--- config.mk ---
export PLATFORM = asap7
export DESIGN_NAME = conv_window_ctrl
export DESIGN_NICKNAME = d
export VERILOG_FILES = /design/src/rtl/conv_window_ctrl.sv
export SDC_FILE = /design/constraint.sdc
export NUM_CORES = 1
export LEC_CHECK = 0
export BUFFER_PORTS_ARGS = -buffer_cell BUFx4_ASAP7_75t_R
export CAP_MARGIN = 20
export CORE_UTILIZATION = 45
export CORNER = WC
export CTS_BUF_LIST = BUFx8_ASAP7_75t_R
export DETAILED_ROUTE_END_ITERATION = 6
export PLACE_DENSITY = 0.66
export SETUP_SLACK_MARGIN = 40.0
export SYNTH_ARGS = -nofsm -noshare
export SYNTH_HDL_FRONTEND = slang
export SYNTH_SLANG_ARGS = --single-unit
--- constraint.sdc ---
# times in ps, capacitances in fF
create_clock -name clk -period 450 [get_ports clk]
set_clock_uncertainty 20 [all_clocks]
set_input_delay 67.5 -clock clk [delete_from_list [all_inputs] [get_ports clk]]
set_output_delay 67.5 -clock clk [all_outputs]
set_load 5 [all_outputs]
--- src/rtl/conv_window_ctrl.sv ---
// conv_window_ctrl: sequencing for a 3x3 convolution engine.
// It loads the nine weights, streams pixels through the line buffer and
// raises mac_en on every complete window. A fixed-latency delay line
// marks the result and its coordinates at the adder-tree output.
module conv_window_ctrl #(
  parameter int IMG_W    = 28,
  parameter int IMG_H    = 28,
  parameter int CW       = 5,
  parameter int PIPE_LAT = 3
) (
  input  logic          clk,
  input  logic          rst,
  input  logic          start,
  input  logic          wload_valid,
  output logic          wload_ready,
  output logic          w_we,
  output logic [3:0]    w_idx,
  input  logic          pix_valid,
  output logic          pix_ready,
  output logic          win_shift,
  output logic          mac_en,
  output logic          res_valid,
  output logic [CW-1:0] res_row,
  output logic [CW-1:0] res_col,
  output logic          busy,
  output logic          done
);

  localparam int DW = (PIPE_LAT > 1) ? $clog2(PIPE_LAT) : 1;

  typedef enum logic [2:0] {
    IDLE,
    LOAD_W,
    STREAM,
    DRAIN,
    DONE
  } state_t;

  state_t state;
  state_t state_nxt;

  logic [3:0]    wcnt;
  logic [CW-1:0] row;
  logic [CW-1:0] col;
  logic [DW-1:0] dcnt;

  logic w_acc;
  logic p_acc;
  logic last_w;
  logic last_col;
  logic last_pix;
  logic drain_end;

  // The delay line carries the valid flag and output coordinates of each window
  logic [PIPE_LAT-1:0] dl_v;
  logic [CW-1:0]       dl_row [PIPE_LAT];
  logic [CW-1:0]       dl_col [PIPE_LAT];

  // Handshake and end-of-phase conditions
  always_comb begin
    w_acc     = (state == LOAD_W) && wload_valid;
    p_acc     = (state == STREAM) && pix_valid;
    last_w    = (wcnt == 4'd8);
    last_col  = (col == CW'(IMG_W - 1));
    last_pix  = last_col && (row == CW'(IMG_H - 1));
    drain_end = (dcnt == DW'(PIPE_LAT - 1));
  end

  // State register
  always_ff @(posedge clk) begin
    if (rst) begin
      state <= IDLE;
    end else begin
      state <= state_nxt;
    end
  end

  // Next-state logic
  always_comb begin
    state_nxt = state;
    case (state)
      IDLE:    if (start)            state_nxt = LOAD_W;
      LOAD_W:  if (w_acc && last_w)  state_nxt = STREAM;
      STREAM:  if (p_acc && last_pix) state_nxt = DRAIN;
      DRAIN:   if (drain_end)        state_nxt = DONE;
      DONE:                          state_nxt = IDLE;
      default:                       state_nxt = IDLE;
    endcase
  end

  // Output decode
  always_comb begin
    wload_ready = (state == LOAD_W);
    w_we        = w_acc;
    w_idx       = w_acc ? wcnt : '0;
    pix_ready   = (state == STREAM);
    win_shift   = p_acc;
    // A window is complete once two full rows and two columns precede the pixel
    mac_en      = p_acc && (row >= CW'(2)) && (col >= CW'(2));
    res_valid   = dl_v[PIPE_LAT-1];
    res_row     = dl_row[PIPE_LAT-1];
    res_col     = dl_col[PIPE_LAT-1];
    busy        = (state != IDLE);
    done        = (state == DONE);
  end

  // Weight, raster and drain counters
  always_ff @(posedge clk) begin
    if (rst) begin
      wcnt <= '0;
      row  <= '0;
      col  <= '0;
      dcnt <= '0;
    end else begin
      case (state)
        IDLE: begin
          if (start) begin
            wcnt <= '0;
            row  <= '0;
            col  <= '0;
            dcnt <= '0;
          end
        end
        LOAD_W: begin
          if (w_acc) wcnt <= wcnt + 4'd1;
        end
        STREAM: begin
          if (p_acc) begin
            if (last_col) begin
              col <= '0;
              row <= last_pix ? '0 : row + CW'(1);
            end else begin
              col <= col + CW'(1);
            end
          end
        end
        DRAIN: begin
          dcnt <= dcnt + DW'(1);
        end
        default: begin
        end
      endcase
    end
  end

  // Result delay line, advancing every cycle regardless of pixel stalls
  always_ff @(posedge clk) begin
    if (rst) begin
      dl_v <= '0;
      for (int unsigned i = 0; i < PIPE_LAT; i++) begin
        dl_row[i] <= '0;
        dl_col[i] <= '0;
      end
    end else begin
      dl_v[0]   <= mac_en;
      dl_row[0] <= mac_en ? row - CW'(2) : '0;
      dl_col[0] <= mac_en ? col - CW'(2) : '0;
      for (int unsigned i = 1; i < PIPE_LAT; i++) begin
        dl_v[i]   <= dl_v[i-1];
        dl_row[i] <= dl_row[i-1];
        dl_col[i] <= dl_col[i-1];
      end
    end
  end

endmodule

--- asap7_excerpts/config.mk ---
# Some lines of asap7/config.mk
# A value set with ?= is a default, which the design's own settings replace.
export DONT_USE_CELLS          = *x1p*_ASAP7* *xp*_ASAP7*
export DONT_USE_CELLS          += SDF* ICG*
export IO_PLACER_H             ?= M4
export IO_PLACER_V             ?= M5
export PLACE_DENSITY ?= 0.60
export MIN_ROUTING_LAYER       ?= M2
export MIN_CLK_ROUTING_LAYER   ?= M4
export MAX_ROUTING_LAYER       ?= M7
--- asap7_excerpts/tech.lef ---
# Some lines of asap7/lef/asap7_tech_1x_201209.lef
LAYER M2
  TYPE ROUTING ;
  DIRECTION HORIZONTAL ;
  WIDTH 0.018 ;
  PITCH 0.045 0.036 ;
END M2
LAYER M3
  TYPE ROUTING ;
  DIRECTION VERTICAL ;
  PITCH 0.036 ;
  WIDTH 0.018 ;
END M3
LAYER M4
  TYPE ROUTING ;
  DIRECTION HORIZONTAL ;
  PITCH 0.048 ;
  WIDTH 0.024 ;
END M4
LAYER M5
  TYPE ROUTING ;
  DIRECTION VERTICAL ;
  PITCH 0.048 ;
  WIDTH 0.024 ;
END M5
LAYER M6
  TYPE ROUTING ;
  DIRECTION HORIZONTAL ;
  PITCH 0.064 ;
  WIDTH 0.032 ;
END M6
LAYER M7
  TYPE ROUTING ;
  DIRECTION VERTICAL ;
  PITCH 0.064 ;
  WIDTH 0.032 ;
  TYPE ROUTING ;
  DIRECTION VERTICAL ;
END M7
# Some lines of asap7/lef/asap7sc7p5t_28_R_1x_220121a.lef
SITE asap7sc7p5t
  CLASS CORE ;
  SIZE 0.054 BY 0.270 ;
END asap7sc7p5t
--- asap7_excerpts/setRC.tcl ---
# Some lines of asap7/setRC.tcl
# Resistance in kohm and capacitance in fF, per um of wire. Final timing uses extracted values instead.
set_layer_rc -layer M2 -resistance 4.62311E-02 -capacitance 1.84542E-01
set_layer_rc -layer M3 -resistance 3.63251E-02 -capacitance 1.53955E-01
set_layer_rc -layer M4 -resistance 2.03083E-02 -capacitance 1.89434E-01
set_layer_rc -layer M5 -resistance 1.93005E-02 -capacitance 1.71593E-01
set_layer_rc -layer M6 -resistance 1.18619E-02 -capacitance 1.76146E-01
set_layer_rc -layer M7 -resistance 1.25311E-02 -capacitance 1.47030E-01
set_wire_rc -signal -resistance 3.23151E-02 -capacitance 1.73323E-01
set_wire_rc -clock -resistance 5.13971E-02 -capacitance 1.44549E-01
--- asap7_excerpts/cells.lib ---
/* An excerpt, not the whole library; the values are those that the flow read. It holds, for a
   selection of cell families, the type with the most total area after synthesis of the first run.
   Some cells of the worst setup path after layout of the first run are included. Delay tables are
   given for some arcs of that path, cut to the rows and columns near its slews and loads. Of an
   arc's conditions, only those that set its delay on the path are kept. Units and nominal
   conditions, the same in each file, are given once. Other cells, attributes and tables are
   omitted. */
/* asap7/lib/NLDM/asap7sc7p5t_AO_RVT_SS_nldm_211120.lib.gz */
library (asap7sc7p5t_AO_RVT_SS_nldm_211120) {
  delay_model : table_lookup;
  capacitive_load_unit (1,ff);
  leakage_power_unit : "1pW";
  time_unit : "1ps";
  voltage_unit : "1V";
  nom_temperature : 100;
  nom_voltage : 0.63;
  operating_conditions (PVT_0P63V_100C) {
    process : 1;
    temperature : 100;
    voltage : 0.63;
  }
  lu_table_template (delay_template_7x7_x1) {
    variable_1 : input_net_transition;
    variable_2 : total_output_net_capacitance;
  }
  cell (AOI221x1_ASAP7_75t_R) {
    area : 0.20412;
    pin (Y) {
      direction : output;
      function : "(!A1 * !B1 * !C) + (!A1 * !B2 * !C) + (!A2 * !B1 * !C) + (!A2 * !B2 * !C)";
      max_capacitance : 46.08;
      timing () {
        related_pin : "A2";
        timing_sense : negative_unate;
        timing_type : combinational;
        when : "(A1 * B1 * !B2 * !C)";
        cell_rise (delay_template_7x7_x1) {
          index_1 ("10, 20, 40");
          index_2 ("0.72, 1.44");
          values ( \
            "22.6194, 29.5044", \
            "25.0128, 31.9005", \
            "28.7909, 35.932" \
          );
        }
      }
    }
    pin (A1) {
      direction : input;
      capacitance : 0.820883;
    }
    pin (A2) {
      direction : input;
      capacitance : 0.775728;
    }
    pin (B1) {
      direction : input;
      capacitance : 0.822134;
    }
    pin (B2) {
      direction : input;
      capacitance : 0.782233;
    }
    pin (C) {
      direction : input;
      capacitance : 0.816621;
    }
  }
}
/* asap7/lib/NLDM/asap7sc7p5t_INVBUF_RVT_SS_nldm_220122.lib.gz */
library (asap7sc7p5t_INVBUF_RVT_SS_nldm_211120) {
  lu_table_template (delay_template_7x7_x1) {
    variable_1 : input_net_transition;
    variable_2 : total_output_net_capacitance;
  }
  cell (BUFx2_ASAP7_75t_R) {
    area : 0.0729;
    leakage_power () {
      value : 1885.9;
    }
    pin (Y) {
      direction : output;
      function : "A";
      max_capacitance : 92.16;
    }
    pin (A) {
      direction : input;
      capacitance : 0.5065;
    }
  }
  cell (BUFx3_ASAP7_75t_R) {
    area : 0.08748;
    pin (Y) {
      direction : output;
      function : "A";
      max_capacitance : 92.16;
      timing () {
        related_pin : "A";
        timing_sense : positive_unate;
        timing_type : combinational;
        cell_rise (delay_template_7x7_x1) {
          index_1 ("40, 80");
          index_2 ("1.44, 2.88");
          values ( \
            "33.8486, 37.6256", \
            "43.5504, 47.4832" \
          );
        }
      }
    }
    pin (A) {
      direction : input;
      capacitance : 0.587707;
    }
  }
  cell (INVx1_ASAP7_75t_R) {
    area : 0.04374;
    leakage_power () {
      value : 707.158;
    }
    pin (Y) {
      direction : output;
      function : "!A";
      max_capacitance : 46.08;
    }
    pin (A) {
      direction : input;
      capacitance : 0.578766;
    }
  }
}
/* asap7/lib/NLDM/asap7sc7p5t_OA_RVT_SS_nldm_211120.lib.gz */
library (asap7sc7p5t_OA_RVT_SS_nldm_211120) {
  lu_table_template (delay_template_7x7_x1) {
    variable_1 : input_net_transition;
    variable_2 : total_output_net_capacitance;
  }
  cell (OAI21x1_ASAP7_75t_R) {
    area : 0.11664;
    pin (Y) {
      direction : output;
      function : "(!A1 * !A2) + (!B)";
      max_capacitance : 46.08;
      timing () {
        related_pin : "B";
        timing_sense : negative_unate;
        timing_type : combinational;
        when : "(!A1 * A2)";
        cell_fall (delay_template_7x7_x1) {
          index_1 ("40, 80");
          index_2 ("2.88, 5.76, 11.52");
          values ( \
            "32.918, 45.6785, 70.674", \
            "43.7124, 59.3138, 84.8061" \
          );
        }
      }
    }
    pin (A1) {
      direction : input;
      capacitance : 1.02824;
    }
    pin (A2) {
      direction : input;
      capacitance : 0.874367;
    }
    pin (B) {
      direction : input;
      capacitance : 1.16756;
    }
  }
}
/* asap7/lib/NLDM/asap7sc7p5t_SEQ_RVT_SS_nldm_220123.lib */
library (asap7sc7p5t_SEQ_RVT_SS_nldm_220123) {
  lu_table_template (delay_template_7x7) {
    variable_1 : input_net_transition;
    variable_2 : total_output_net_capacitance;
  }
  cell (DFFHQNx1_ASAP7_75t_R) {
    area : 0.2916;
    leakage_power () {
      value : 3148.24;
    }
    pin (QN) {
      direction : output;
      function : "IQN";
      max_capacitance : 46.08;
      timing () {
        related_pin : "CLK";
        timing_sense : non_unate;
        timing_type : rising_edge;
        cell_rise (delay_template_7x7) {
          index_1 ("20, 40, 80");
          index_2 ("1.44, 2.88, 5.76");
          values ( \
            "82.0118, 94.5251, 115.641", \
            "88.81, 101.323, 122.435", \
            "99.1698, 111.686, 132.8" \
          );
        }
      }
    }
    pin (CLK) {
      direction : input;
      capacitance : 0.446638;
    }
    pin (D) {
      direction : input;
      capacitance : 0.524726;
    }
    ff (IQN,IQNN) {
      clocked_on : "CLK";
      next_state : "!D";
    }
  }
}
/* asap7/lib/NLDM/asap7sc7p5t_SIMPLE_RVT_SS_nldm_211120.lib.gz */
library (asap7sc7p5t_SIMPLE_RVT_SS_nldm_211120) {
  lu_table_template (delay_template_7x7_x1) {
    variable_1 : input_net_transition;
    variable_2 : total_output_net_capacitance;
  }
  cell (AND3x1_ASAP7_75t_R) {
    area : 0.08748;
    leakage_power () {
      value : 1507.8;
    }
    pin (Y) {
      direction : output;
      function : "(A * B * C)";
      max_capacitance : 46.08;
    }
    pin (A) {
      direction : input;
      capacitance : 0.548668;
    }
    pin (B) {
      direction : input;
      capacitance : 0.511133;
    }
    pin (C) {
      direction : input;
      capacitance : 0.510343;
    }
  }
  cell (AND4x2_ASAP7_75t_R) {
    area : 0.11664;
    pin (Y) {
      direction : output;
      function : "(A * B * C * D)";
      max_capacitance : 92.16;
      timing () {
        related_pin : "D";
        timing_sense : positive_unate;
        timing_type : combinational;
        cell_rise (delay_template_7x7_x1) {
          index_1 ("20, 40");
          index_2 ("1.44, 2.88");
          values ( \
            "55.3168, 62.7108", \
            "58.718, 66.1273" \
          );
        }
      }
    }
    pin (A) {
      direction : input;
      capacitance : 0.551918;
    }
    pin (B) {
      direction : input;
      capacitance : 0.510145;
    }
    pin (C) {
      direction : input;
      capacitance : 0.506516;
    }
    pin (D) {
      direction : input;
      capacitance : 0.524189;
    }
  }
  cell (NOR2x1_ASAP7_75t_R) {
    area : 0.08748;
    leakage_power () {
      value : 1352.53;
    }
    pin (Y) {
      direction : output;
      function : "(!A * !B)";
      max_capacitance : 46.08;
    }
    pin (A) {
      direction : input;
      capacitance : 0.940205;
    }
    pin (B) {
      direction : input;
      capacitance : 0.955654;
    }
  }
  cell (OR4x1_ASAP7_75t_R) {
    area : 0.10206;
    pin (Y) {
      direction : output;
      function : "(A) + (B) + (C) + (D)";
      max_capacitance : 46.08;
      timing () {
        related_pin : "C";
        timing_sense : positive_unate;
        timing_type : combinational;
        cell_fall (delay_template_7x7_x1) {
          index_1 ("40, 80");
          index_2 ("0.72, 1.44, 2.88");
          values ( \
            "62.1578, 68.4598, 78.5703", \
            "68.5641, 74.97, 85.1382" \
          );
        }
      }
    }
    pin (A) {
      direction : input;
      capacitance : 0.553988;
    }
    pin (B) {
      direction : input;
      capacitance : 0.50988;
    }
    pin (C) {
      direction : input;
      capacitance : 0.505853;
    }
    pin (D) {
      direction : input;
      capacitance : 0.524946;
    }
  }
}
### Word-level counts from Yosys, hierarchy flattened

Memories as Yosys holds them, arrays and structs flattened.
Cells that the tools add are included.
W data, S select, Z words.

| storage, ports and cells | value |
|---|---|
| memories kept | 2 |
| register bits after elaboration | 22 |
| RAM bits | 30 |
| bits in latches | 0 |
| output and inout bits | 22 |
| bits in read-only memories | 0 |
| logic and storage cells | 84 |

Memory list:

| name | depth | bits a word | read ports | clocked after Yosys merged registers in | wr ports | line | text |
|---|---|---|---|---|---|---|---|
| dl_col | 3 | 5 | 3 | 0 | 3 | 57 | `logic [CW-1:0] dl_col [PIPE_LAT];` |
| dl_row | 3 | 5 | 3 | 0 | 3 | 56 | `logic [CW-1:0] dl_row [PIPE_LAT];` |

| cells by class | value |
|---|---|
| multiplexer cells | 30 |
| add/subtract/negate cells | 6 |
| reduce and logical (&&, ||, !) cells | 17 |
| div/mod/pow operators | 0 |
| $lt $le $gt $ge | 2 |
| eq/ne operators | 15 |
| multipliers | 0 |
| shift operators | 0 |
| bitwise operators | 6 |

Operators by type and width:

| operator | number |
|---|---|
| $mux W5 | 14 |
| $pmux W5 S2 | 2 |
| $mux W3 | 4 |
| $mux W4 | 3 |
| $pmux W3 S4 | 1 |
| $add A5 B1 Y5 const B | 2 |
| $eq A5 B5 Y1 const B | 2 |
| $ge A5 B2 Y1 const B | 2 |
| $ne A2 B1 Y1 const B | 5 |
| $sub A5 B2 Y5 const B | 2 |
| $pmux W4 S2 | 1 |
| $reduce_and A4 Y1 | 2 |
| $logic_and A1 B1 Y1 | 7 |
| $eq A3 B2 Y1 const B | 2 |
| $or A1 B1 Y1 | 6 |
| $reduce_and A3 Y1 | 2 |
| $reduce_bool A2 Y1 | 3 |
| $add A4 B1 Y4 const B | 1 |
| $eq A4 B4 Y1 const B | 1 |
| $ne A2 B2 Y1 const B | 2 |
| $pmux W2 S2 | 1 |
| $eq A3 B1 Y1 const B | 1 |
| $eq A3 B3 Y1 const B | 1 |
| $logic_not A3 Y1 | 1 |
| 6 further kinds | 8 |

### Longest topological paths before layout

Gate-level depths: netlist of the first run.

| depth | value |
|---|---|
| depth in word-level cells | 6 |
| mapped depth | 8 |
| gate-level depth less buffers | 6 |

### Worst setup path before layout of the first run

OpenSTA, ideal clock, no wires.

| path | value |
|---|---|
| path kind | reg-to-reg |
| start point | register state[2] |
| end point | register state[0] |
| path slack | 22.5 ps |
| period minus slack after synthesis | 427.5 ps |
| library setup time | 28.3 ps |
| arrival | 379.2 ps |
| buffers on the path | 0 |
| stages on the path, launching flop included | 7 |
| cell sequence | DFFHQNx1 AND2x2 NAND2x1 INVx2 AOI221x1 AND3x1 OA21x2 |

| on the way | value |
|---|---|
| longest elaborated chain between the ends | 5 |
| elaborated cells on any way between the ends | 14 |
| those cells by class | 7 x eq/ne; 1 x mux; 6 x reduce/logical |

Ends and longest elaborated chain:

| element | line | text |
|---|---|---|
| start, declared | 39 | `state_t state;` |
| start signal, assigned | 74 | `state <= state_nxt;` |
| $eq A3 B2 Y1 (*) | -- |  |
| named net pix_ready | 19 | `output logic pix_ready,` |
| $logic_and A1 B1 Y1 | 62 | `p_acc = (state == STREAM) && pix_valid;` |
| $logic_and A1 B1 Y1 | 84 | `STREAM: if (p_acc && last_pix) state_nxt = DRAIN;` |
| $ne A2 B1 Y1 (no line) | -- |  |
| $reduce_and A4 Y1 (no line) | -- |  |

The timed path passes the listed nets; every way through them passes the cells marked *.
A chain may end at the register's enable or synchronous reset.

### Worst setup path after layout of the first run

| path | value |
|---|---|
| start point | register state[2] |
| end point | register row[4] |

| on the way | value |
|---|---|
| longest elaborated chain between the ends | 4 |
| elaborated cells on any way between the ends | 9 |
| those cells by class | 4 x eq/ne; 1 x mux; 4 x reduce/logical |

Ends and longest elaborated chain:

| element | line | text |
|---|---|---|
| $eq A3 B2 Y1 | 62, 115 |  |
| $logic_and A1 B1 Y1 | 62 |  |
| $ne A2 B1 Y1 (no line) | -- |  |
| $reduce_and A4 Y1 (no line) | -- |  |
| end signal, assigned | 131 | `row <= last_pix ? '0 : row + CW'(1);` |
| end, declared | 43 | `logic [CW-1:0] row;` |

Several ways; a longest one is shown, not always the timed one.

### Cells and area after synthesis of the first run, for the excerpt's cell types

Instances and area:

| cell | number | area of all instances (um^2) |
|---|---|---|
| DFFHQNx1 | 52 | 15.163 |
| NOR2x1 | 34 | 2.974 |
| AND3x1 | 20 | 1.750 |
| INVx1 | 35 | 1.531 |
| BUFx2 | 16 | 1.166 |
| AND4x2 | 4 | 0.467 |
| AOI221x1 | 2 | 0.408 |
| OR4x1 | 3 | 0.306 |
| BUFx3 | 2 | 0.175 |
| OAI21x1 | 1 | 0.117 |
| types not in the excerpt (18) | 75 | 8.004 |
| all cells | 244 | 32.061 |

### Worst setup path after layout of the first run, arc by arc

With extracted wires. A load is pins plus wire; the timer also models wire resistance, so a delay can differ from the table's value at that load.

| launch | value |
|---|---|
| path kind | reg-to-reg |
| launch clock arrival | 69.1 ps |

Arc by arc:

| cell | timing arc | edges | wire delay to the input (ps) | slew at the input (ps) | fanout | load (fF) | cell delay (ps) | output arrival (ps) |
|---|---|---|---|---|---|---|---|---|
| DFFHQNx1 | CLK to QN | rise to rise | 0.0 | 27.3 | 4 | 3.49 | 101.4 | 170.5 |
| BUFx3 | A to Y | rise to rise | 0.2 | 68.2 | 3 | 2.51 | 43.5 | 214.1 |
| AND4x2 | D to Y | rise to rise | 0.2 | 20.3 | 2 | 1.72 | 56.8 | 271.1 |
| AO31x2 | B to Y | rise to rise | 0.1 | 28.1 | 8 | 5.76 | 56.8 | 328.0 |
| OAI21x1 | B to Y | rise to fall | 0.6 | 50.5 | 6 | 4.35 | 42.5 | 371.0 |
| OR4x1 | C to Y | fall to fall | 0.6 | 54.8 | 1 | 0.82 | 65.4 | 436.9 |
| AOI221x1 | A2 to Y | fall to rise | 0.1 | 23.4 | 1 | 0.73 | 25.7 | 462.7 |

| end of the path | value |
|---|---|
| arrival | 462.8 ps |
| required time | 477.4 ps |
| path slack | 14.6 ps |

==> impl_results.md, run 1 <==
- Outcome: finished clean
- CTS clk-pin slew, worst paths: 27 ps
- First-pass GRT wire length: 781 um
- Fin nets: 301
- IO Port Bufs: 26
- CP required: 477 ps
- RSZ-0062 raised after global routing: yes
- Synthesized flop and latch total: 52
- Vias in the first global route: 1,767
- Post-Layout Cell Count: 357
- Hold path cells: 2
- Syn-to-layout area delta: 24.06%
- Simple-gate area share of the yosys netlist: 26.24%
- Routability congestion estimate from global placement: 0.5038
- Overall Power: 0.2055 mW
- Commonest non-fill, non-tap cell in the layout: DFFHQNx1
- Die Area: 109.0 sq um
- Critical path class: reg -> reg
- Hold_buf cts: 0
- Period utilization: 96.75%
- Synth cell types: 28
- CP Capture Type: flip-flop
- Drt first pass iters: 2
- M2 WL: 197 um
- Worst EP arrival: 463 ps
- Hold endpoint: row[2]$_SDFFE_PP0P_
- Synth top area share: 47.29%
- Die Ht: 10.44 um
- Multi-input gate area: 13.84 sq um
- Routed Antenna Nets: 0
- CP max-delay cell: DFFHQNx1
- Worst Hold Launch: rst
- Clock Path Buffers: 2
- Final Critical Period: 435.4 ps
- R2r endpoint: row[4]$_SDFFE_PP0P_
- Chip Width: 10.44 um
- Max-slew headroom: 37.95%
- R2r setup slk: 15 ps
- Hold Slack: 13.42 ps
- Setup TNS Final: 0 ps
- Post-synthesis sequential area ratio: 47.29%
- Routed length per instance: 1.342 um
- Share of layout cells above drive strength 1: 38.72%
- Fill cells: 357
- Largest family of logic cells by synthesized area: simple AND/OR/NAND/NOR gates
- M3 routed wirelength: 232 um
- R2R Path Start: state[2]$_SDFFE_PP0P_
- N_diodes: 0
- Routed WL: 479 um
- Setup ws final: 14.62 ps
- CP Max Fanout: 8
- Pre-CTS setup slack: 25.10 ps
- Adder-Cell Fraction of Synth Area: 0%
- Hold violation total from the final report: 0
- Leading area contributor after synthesis: DFFHQNx1
- Avg Cell Area, Syn: 0.1314 sq um
- CTS tree: built
- DRC Markers: 0
- CTS Buf Count: 5
- Crit start category: flip-flop
- Cell chain of the critical path: BUFx3 > AND4x2 > AO31x2 > OAI21x1 > OR4x1 > AOI221x1
- Worst-Skew Late Latency: 70 ps
- Routed vias: 2,010
- Max incr delay on CP: 101 ps
- Initial Util: 47.29%
- CTS Sinks: 52
- Fin. max-slew vios: 0
- Num ports: 27
- Top achievable clock speed: 2297 MHz
- Synth Instances: 244
- Synth Cell Area: 32.06 sq um
- Grt ovf: 0
- Vias per cell: 5.630
- Max cap viols: 0
- Worst Hold Class: in -> reg
- DPL Wire Length: 326 um
- First DRT Iteration DRCs: 34
- Pwr/cell area: 5168 nW/um^2
- # setup viols final: 0
- Buf/Inv on CP: 1
- Total Routing Usage GR: 5.473%
- Worst Tran Pin Value: 198.6 ps
- Row cnt: 30
- Largest net degree at the start of global routing: 25
- Path depth of the worst reg2reg path: 6
- Leakage: 590.7 nW
- Htree depth: 2
- Most frequent cells in the layout: 52 x DFFHQNx1, 34 x NOR2x1, 33 x INVx1
- Number of synthesis warnings: 3
- Root Driver: BUFx8
- Area of the core: 67.80 sq um
- Area contributors post-synth: DFFHQNx1 47%, NOR2x1 9.3%, AND3x1 5.5%, INVx1 4.8%, BUFx2 3.6%
- Register area: 15.16 sq um
- Post-synthesis xor/xnor area fraction: 2.501%
- DP Cell Count: 320
- Synthesized Nets: 249
- Top delay family on crit path: compound AO/OA/AOI/OAI gates
- Worst vdd ir: 1966 uV
- Compound-cell area share of the yosys netlist: 13.46%
- Routed wl M4: 38 um
## how the worst max path moves through the flow
stage,startpoint,end,depth (start not counted)
2_1_floorplan,state[2]$_SDFFE_PP0P_,dl_col[0][4]$_SDFF_PP0_,7
3_3_place_gp,state[1]$_SDFFE_PP0P_,row[2]$_SDFFE_PP0P_,5
3_5_place_dp,state[1]$_SDFFE_PP0P_,row[3]$_SDFFE_PP0P_,5
4_1_cts,state[2]$_SDFFE_PP0P_,row[4]$_SDFFE_PP0P_,6
5_1_grt,state[2]$_SDFFE_PP0P_,row[4]$_SDFFE_PP0P_,6
6_report,state[2]$_SDFFE_PP0P_,row[4]$_SDFFE_PP0P_,6
## sequential cells by signal, indices dropped and copies added, names as in the netlist
name / cells
dl_col: 15
state: 3
wcnt: 4
col: 5
row: 5
dl_row: 15
dl_v: 3
dcnt: 2
## power by group
part / total, mW / internal, mW / switching, mW / leakage [nW]
Sequential: 0.109 / 0.109 / 0.000616 / 130
Combinational: 0.0291 / 0.0140 / 0.0146 / 440
Clock: 0.0671 / 0.0321 / 0.0350 / 20.0
Total: 0.206 / 0.155 / 0.0502 / 591
## cell usage after synthesis
cell type  instances
DFFHQNx1          52
INVx1             35
NOR2x1            34
AND3x1            20
BUFx2             16
AO21x1            11
NAND2x1           10
OA21x2            10
AOI21x1            9
AND2x2             8
OR3x1              5
XNOR2x2            5
AND4x2             4
BUFx6f             3
OR4x1              3
OR5x1              3
AOI221x1           2
BUFx3              2
OA211x2            2
OR2x2              2
AND2x4             1
AND5x1             1
AO31x2             1
AO33x2             1
INVx2              1
OA33x2             1
OAI21x1            1
OR2x4              1
## timing repair
item / CTS / global route
setup endpoints to repair: 18 / 23
gates resized for setup: 21 / 17
setup buffers: 22 / 7
pin swaps: 4 / 8
## final cells by class
cell class | instances | area share, %
flip-flops and latches | 52 | 38.12
multi-input cells | 135 | 34.79
repair buffers | 66 | 15.73
well taps | 60 | 4.399
inverters | 36 | 4.179
clock buffers | 5 | 2.199
clock inverters | 3 | 0.5865
## cell families after synthesis
| kind of cell | count (synthesis) |
|---|---|
| xor gates and xnor gates | 5 |
| AOI/OAI and AO/OA | 38 |
| and+or+nand+nor | 92 |
| DFF | 52 |
| buffers and inverters | 57 |
## per-layer routing
metal | track usage [%] | part of all wire (%)
M2 | 12.18 | 41
M6 | 0 | 0
M7 | 0 | 0
M5 | 1.871 | 2.5
M4 | 1.873 | 7.9
M3 | 10.80 | 48
## through the flow
| step | instance area [sq um] | utilization (%) |
|---|---|---|
| 6_report | 39.77 | 58.67 |
| 2_1_floorplan | 32.15 | - |
| 5_1_grt | 39.77 | 58.67 |
| 3_3_place_gp | 35.56 | 52.45 |
| 3_5_place_dp | 35.56 | 52.45 |
| 4_1_cts | 38.71 | 57.10 |
(Power assumes the default switching activity.)
==> inputs of run 2 (changes only) <==
Settings changed: ABC_AREA set to 1, PLACE_DENSITY 0.66 to 0.65.
==> run 2 against run 1 <==
Compared with the run above: sequential cell count is the same; maximum frequency shrank 1.3%; clock power shrank 4.5%; final area grew 5.3%; critical path type is now reg -> out; critical path depth is the same; sequential power grew 14%; combinational power grew to 4.8 times the previous value; utilization shrank 0.76 points.
==> impl_results.md, run 2 <==
- Worst EP arrival: 354 ps
- Leakage: 575.3 nW
- Routed vias: 1,962
- Outcome: finished clean
- First DRT Iteration DRCs: 25
- R2R Path Start: state[2]$_SDFFE_PP0P_
- Area contributors post-synth: DFFHQNx1 45%, NOR2x1 13%, INVx1 4.5%, NAND2x1 4.4%, OA21x2 3.3%
- Largest net degree at the start of global routing: 26
- Routability congestion estimate from global placement: 0.4980
- Period utilization: 98.05%
- Path depth of the worst reg2reg path: 9
- CP Capture Type: primary output
- Final Critical Period: 441.2 ps
- Grt ovf: 0
- Post-Layout Cell Count: 368
- Top achievable clock speed: 2266 MHz
- Pwr/cell area: 7807 nW/um^2
- Crit path from: state[1]$_SDFFE_PP0P_
- Fraction of registers with async set/reset: 0%
- Synth cell count leaders: 52 x DFFHQNx1, 51 x NOR2x1, 35 x INVx1, 17 x NAND2x1, 13 x BUFx2
- Fin nets: 311
- Vias per cell: 5.332
- CTS Sinks: 52
- Root Driver: BUFx8
- CP required: 363 ps
- Total Routing Usage GR: 5.196%
- Hold violation total from the final report: 0
- Placement-stage cell area: 38.13 sq um
- Routed WL: 454 um
- Drt first pass iters: 2
- Chip Width: 10.68 um
- Setup crit end: mac_en
- Number of synthesis warnings: 3
- Fin. max-slew vios: 0
- Area of the core: 72.32 sq um
- Synthesized flop and latch total: 52
- Top-count cell post-synth: DFFHQNx1
- Share of layout cells above drive strength 1: 36.93%
- IO Port Bufs: 26
- Max cap viols: 0
- Vias in the first global route: 1,849
- CTS clk-pin slew, worst paths: 26 ps
- Max incr delay on CP: 104 ps
- N_diodes: 0
- Critical path class: reg -> out
- Row cnt: 31
- Leading area contributor after synthesis: DFFHQNx1
- Initial Util: 46.87%
- First-pass GRT wire length: 758 um
- Synth Cell Area: 33.90 sq um
- CTS Buf Count: 5
- Crit start category: flip-flop
- Commonest non-fill, non-tap cell in the layout: DFFHQNx1
- CTS tree: built
- Largest regs: dl_col x15, dl_row x15
- RSZ-0062 raised after global routing: yes
- R2r endpoint: wcnt[0]$_SDFFE_PP0P_
- Cell chain of the critical path: BUFx3 > NOR2x2 > NAND2x2 > INVx4 > AND3x2 > BUFx6f
- Die Ht: 10.68 um
- R2r setup slk: 18 ps
- Worst Tran Pin Value: 208.5 ps
- Worst Hold Class: in -> reg
- Synthesized Nets: 260
- Num ports: 27
- Htree depth: 2
- DP Cell Count: 339
- Most frequent cells in the layout: 51 x DFFHQNx1, 45 x NOR2x1, 34 x INVx1
- Clock Path Buffers: 2
- DRC Markers: 0
- Worst-Skew Late Latency: 69 ps
- Post-synthesis sequential area ratio: 44.73%
- Synth Instances: 255
- Synth cell types: 26
- Routed length per instance: 1.234 um
- Most frequently used flop master after synthesis: DFFHQNx1
- Syn-to-layout area delta: 23.53%
- Post-route cell area: 41.87 sq um
- Synth top area share: 44.73%
- Worst vdd ir: 2048 uV
- Overall Power: 0.3269 mW
- DPL Wire Length: 337.1 um
- CP max-delay cell: DFFHQNx2
- Routed Antenna Nets: 0
- Avg Cell Area, Syn: 0.1329 sq um
- Die Area: 114.0 sq um
- Max-slew headroom: 34.85%
- CP Max Fanout: 3
- # setup viols final: 0
run 2: through the flow:
stage / util, % / setup TNS (ps) / worst slack, ps / hold slack (ps)
global route: 57.90 / -17.40 / -5.682 / 4.748
floorplan: - / -55.86 / -28.80 / 51.25
global placement: 52.72 / 0 / 25.09 / 51.65
CTS: 56.79 / 0 / 11.89 / 5.348
detailed placement: 52.72 / 0 / 18.18 / 52.01
finish: 57.90 / 0 / 8.783 / 5.431
run 2: critical path: cells and delay by family, from the launching register on:
kind          cells  cell delay, ps
flops             1             104
simple gates      3              90
buf+inv           3              88
run 2: logic make-up (layout without fill, tap and decap cells):
| logic type | after synthesis | in the layout | synth area share (%) |
|---|---|---|---|
| DFF | 52 | 52 | 44.73 |
| AOI/OAI and AO/OA | 37 | 37 | 12.65 |
| xor gates and xnor gates | 6 | 6 | 2.839 |
| buffers and inverters | 56 | 107 | 9.634 |
| and+or+nand+nor | 104 | 104 | 30.15 |
run 2: what timing repair did:
| item | in CTS | in global routing |
|---|---|---|
| setup endpoints to repair | 27 | 26 |
| hold buffers | 0 | 0 |
| endpoints found under the hold margin | 0 | 0 |
| setup buffers | 17 | 5 |
| pin swaps | 13 | 7 |
| gates resized for setup | 25 | 12 |
run 2: layer usage:
layer	track usage (%)	wire length, um	up-vias
M3	10.59	223	50
M4	1.839	31	19
M2	10.88	185	1020
M6	0	0	0
M7	0	0	-
M5	2.026	13	0
M1	-	-	873
run 2: worst min-delay path by stage:
| stage | from | endpoint | slack, ps | cells past startpoint |
|---|---|---|---|---|
| floorplan | dl_col[0][0]$_SDFF_PP0_ | dl_col[0][5]$_SDFF_PP0_ | 51 | 1 |
| global placement | dl_row[0][1]$_SDFF_PP0_ | dl_row[0][6]$_SDFF_PP0_ | 52 | 1 |
| global route | rst | dcnt[1]$_SDFFE_PP0P_ | 5 | 2 |
| CTS | rst | dcnt[1]$_SDFFE_PP0P_ | 5 | 2 |
| detailed placement | dl_col[0][1]$_SDFF_PP0_ | dl_col[0][6]$_SDFF_PP0_ | 52 | 1 |
| finish | rst | dcnt[1]$_SDFFE_PP0P_ | 5 | 2 |
run 2: layout make-up:
type / instances / area [sq um]
Fill cell: 378 / 30.44
Clock buffer: 5 / 0.8748
Inverter: 39 / 1.866
Timing Repair Buffer: 61 / 6.080
Multi-Input combinational cell: 147 / 15.92
Clock inverter: 2 / 0.1458
Tap cell: 62 / 1.808
Sequential cell: 52 / 15.18
run 2: power by group:
part,internal [mW],switching [mW],leakage (nW)
registers,0.118,0.00603,132
clock network,0.0311,0.0330,18.6
logic,0.0647,0.0739,425
total,0.213,0.113,575
==> inputs of run 3 (changes only) <==
Settings changed: ABC_AREA 1 to not set, PLACE_DENSITY 0.65 to 0.67.
Clock period 450 ps to 570 ps, I/O delays scaled along.
==> run 3 against run 2 <==
Compared with the run above: cell count shrank 13%; total power shrank 51%; routed wire length shrank 8.6%; count of clock-buffer cells in the layout grew 1; largest cell class is now sequential cells; combinational power shrank 88%; sequential cell count is the same; largest power group is now sequential cells.
==> impl_results.md, run 3 (synthesis results as in run 1) <==
- Outcome: finished clean
- CP Capture Type: primary output
- Worst vdd ir: 1277 uV
- First-pass GRT wire length: 719 um
- Die Area: 109.0 sq um
- RSZ-0062 raised after global routing: no
- Crit start category: flip-flop
- Buf/Inv on CP: 1
- Critical path class: reg -> out
- CTS Sinks: 52
- Routed Antenna Nets: 0
- Vias per cell: 5.922
- Htree depth: 2
- Setup ws final: 54.90 ps
- Hold endpoint: state[1]$_SDFFE_PP0P_
- Fin. max-slew vios: 0
- Syn-to-layout area delta: 13.05%
- R2r setup slk: 115 ps
- Max incr delay on CP: 109 ps
- Num ports: 27
- Worst Tran Pin Value: 225.5 ps
- Clock Path Buffers: 2
- Commonest non-fill, non-tap cell in the layout: DFFHQNx1
- Area of the core: 67.80 sq um
- DRC Markers: 0
- Final Critical Period: 515.1 ps
- Max-slew headroom: 29.54%
- R2r endpoint: row[2]$_SDFFE_PP0P_
- Vias in the first global route: 1,702
- Share of layout cells above drive strength 1: 29.89%
- Most frequent cells in the layout: 51 x DFFHQNx1, 34 x INVx1, 34 x NOR2x1
- Cell chain of the critical path: AND2x2 > AND3x1 > OA211x2 > BUFx4
- Grt ovf: 0
- Total Routing Usage GR: 4.957%
- Largest regs: dl_col x15, dl_row x15
- CTS tree: built
- CP Max Fanout: 8
- Worst EP arrival: 410 ps
- First DRT Iteration DRCs: 26
- N_diodes: 0
- Setup TNS Final: 0 ps
- Row cnt: 30
- DP Cell Count: 311
- IO Port Bufs: 26
- Routed length per instance: 1.293 um
- CTS Buf Count: 5
- CP required: 465 ps
- Routability congestion estimate from global placement: 0.5003
- Worst-Skew Late Latency: 69 ps
- CP max-delay cell: DFFHQNx1
- R2R Path Start: state[1]$_SDFFE_PP0P_
- Worst Hold Class: in -> reg
- # setup viols final: 0
- Path depth of the worst reg2reg path: 5
- Post-Layout Cell Count: 321
- CTS clk-pin slew, worst paths: 28 ps
- DPL Wire Length: 310.4 um
- Die Ht: 10.44 um
- Pre-CTS setup slack: 103.5 ps
- Period utilization: 90.37%
- Worst Hold Launch: rst
- Root Driver: BUFx8
- Leakage: 493.7 nW
- Max cap viols: 0
- Initial Util: 47.29%
- Top delay family on crit path: flip-flops
- Top achievable clock speed: 1941 MHz
- Largest net degree at the start of global routing: 28
- Pwr/cell area: 4417 nW/um^2
- Routed vias: 1,901
- Hold_buf cts: 0
- Routed WL: 415 um
- Hold violation total from the final report: 0
- Hold path cells: 2
- Overall Power: 0.1601 mW
- Drt first pass iters: 2
- Fin nets: 265
- Chip Width: 10.44 um
-- run 3: changes by cell type in the layout (fill, tap and decap cells not counted), moves of 9 or more --
cell and change:
BUFx6f -9, AND3x1 +13, BUFx4 +10, BUFx2 -17, BUFx3 -10, NOR2x1 -11
NOR2x2 -9
-- run 3: worst reg2reg max path, delay by kind of cell (launching register included) --
kind               cells  stage delay, ps
DFF                    1             116
AOI/OAI and AO/OA      3             135
and+or+nand+nor        2             161
-- run 3: timing repair --
action	4_1_cts	5_1_grt
gates resized for setup	1	2
pin swaps	0	0
endpoints found under the setup margin	1	2
setup buffers	0	2
gates cloned	0	0
-- run 3: routing by layer --
metal | part of all wire, % | wire, um | GRT usage [%]
M7 | 0 | 0 | 0
M6 | 0 | 0 | 0
M5 | 3.1 | 13 | 1.871
M4 | 8.2 | 34 | 1.910
M3 | 47 | 195 | 9.659
M2 | 41 | 172 | 10.80
-- run 3: worst max-delay path by stage --
| stage | start | end | slack (ps) | depth (start not counted) |
|---|---|---|---|---|
| floorplan | state[2]$_SDFFE_PP0P_ | state[0]$_SDFFE_PP0P_ | 143 | 6 |
| global placement | state[1]$_SDFFE_PP0P_ | row[2]$_SDFFE_PP0P_ | 110 | 5 |
| detailed placement | state[1]$_SDFFE_PP0P_ | row[3]$_SDFFE_PP0P_ | 104 | 5 |
| CTS | state[1]$_SDFFE_PP0P_ | mac_en | 43 | 4 |
| global route | state[2]$_SDFFE_PP0P_ | mac_en | 42 | 4 |
| finish | state[2]$_SDFFE_PP0P_ | mac_en | 55 | 4 |
-- run 3: area by class of cell --
type	count	area, sq um
fill	355	31.55
tap	60	1.750
sequential	52	15.18
clock inverter	2	0.1750
inverter	36	1.604
timing repair buffer	30	2.945
clock buffer	6	1.050
multi-input combinational	135	13.54
-- run 3: stage by stage --
step	instance area [sq um]	utilization [%]	hold slack (ps)
finish	36.25	53.46	23.74
global route	36.25	53.46	23.94
CTS	36.07	53.20	23.62
detailed placement	34.83	51.38	52.06
global placement	34.83	51.38	51.68
floorplan	32.06	-	51.51
-- run 3: where the power goes --
group | switching, mW | internal, mW | total, mW
registers | 0.000804 | 0.0858 | 0.0867
logic | 0.00957 | 0.00696 | 0.0169
clock network | 0.0270 | 0.0295 | 0.0565
total | 0.0374 | 0.122 | 0.160
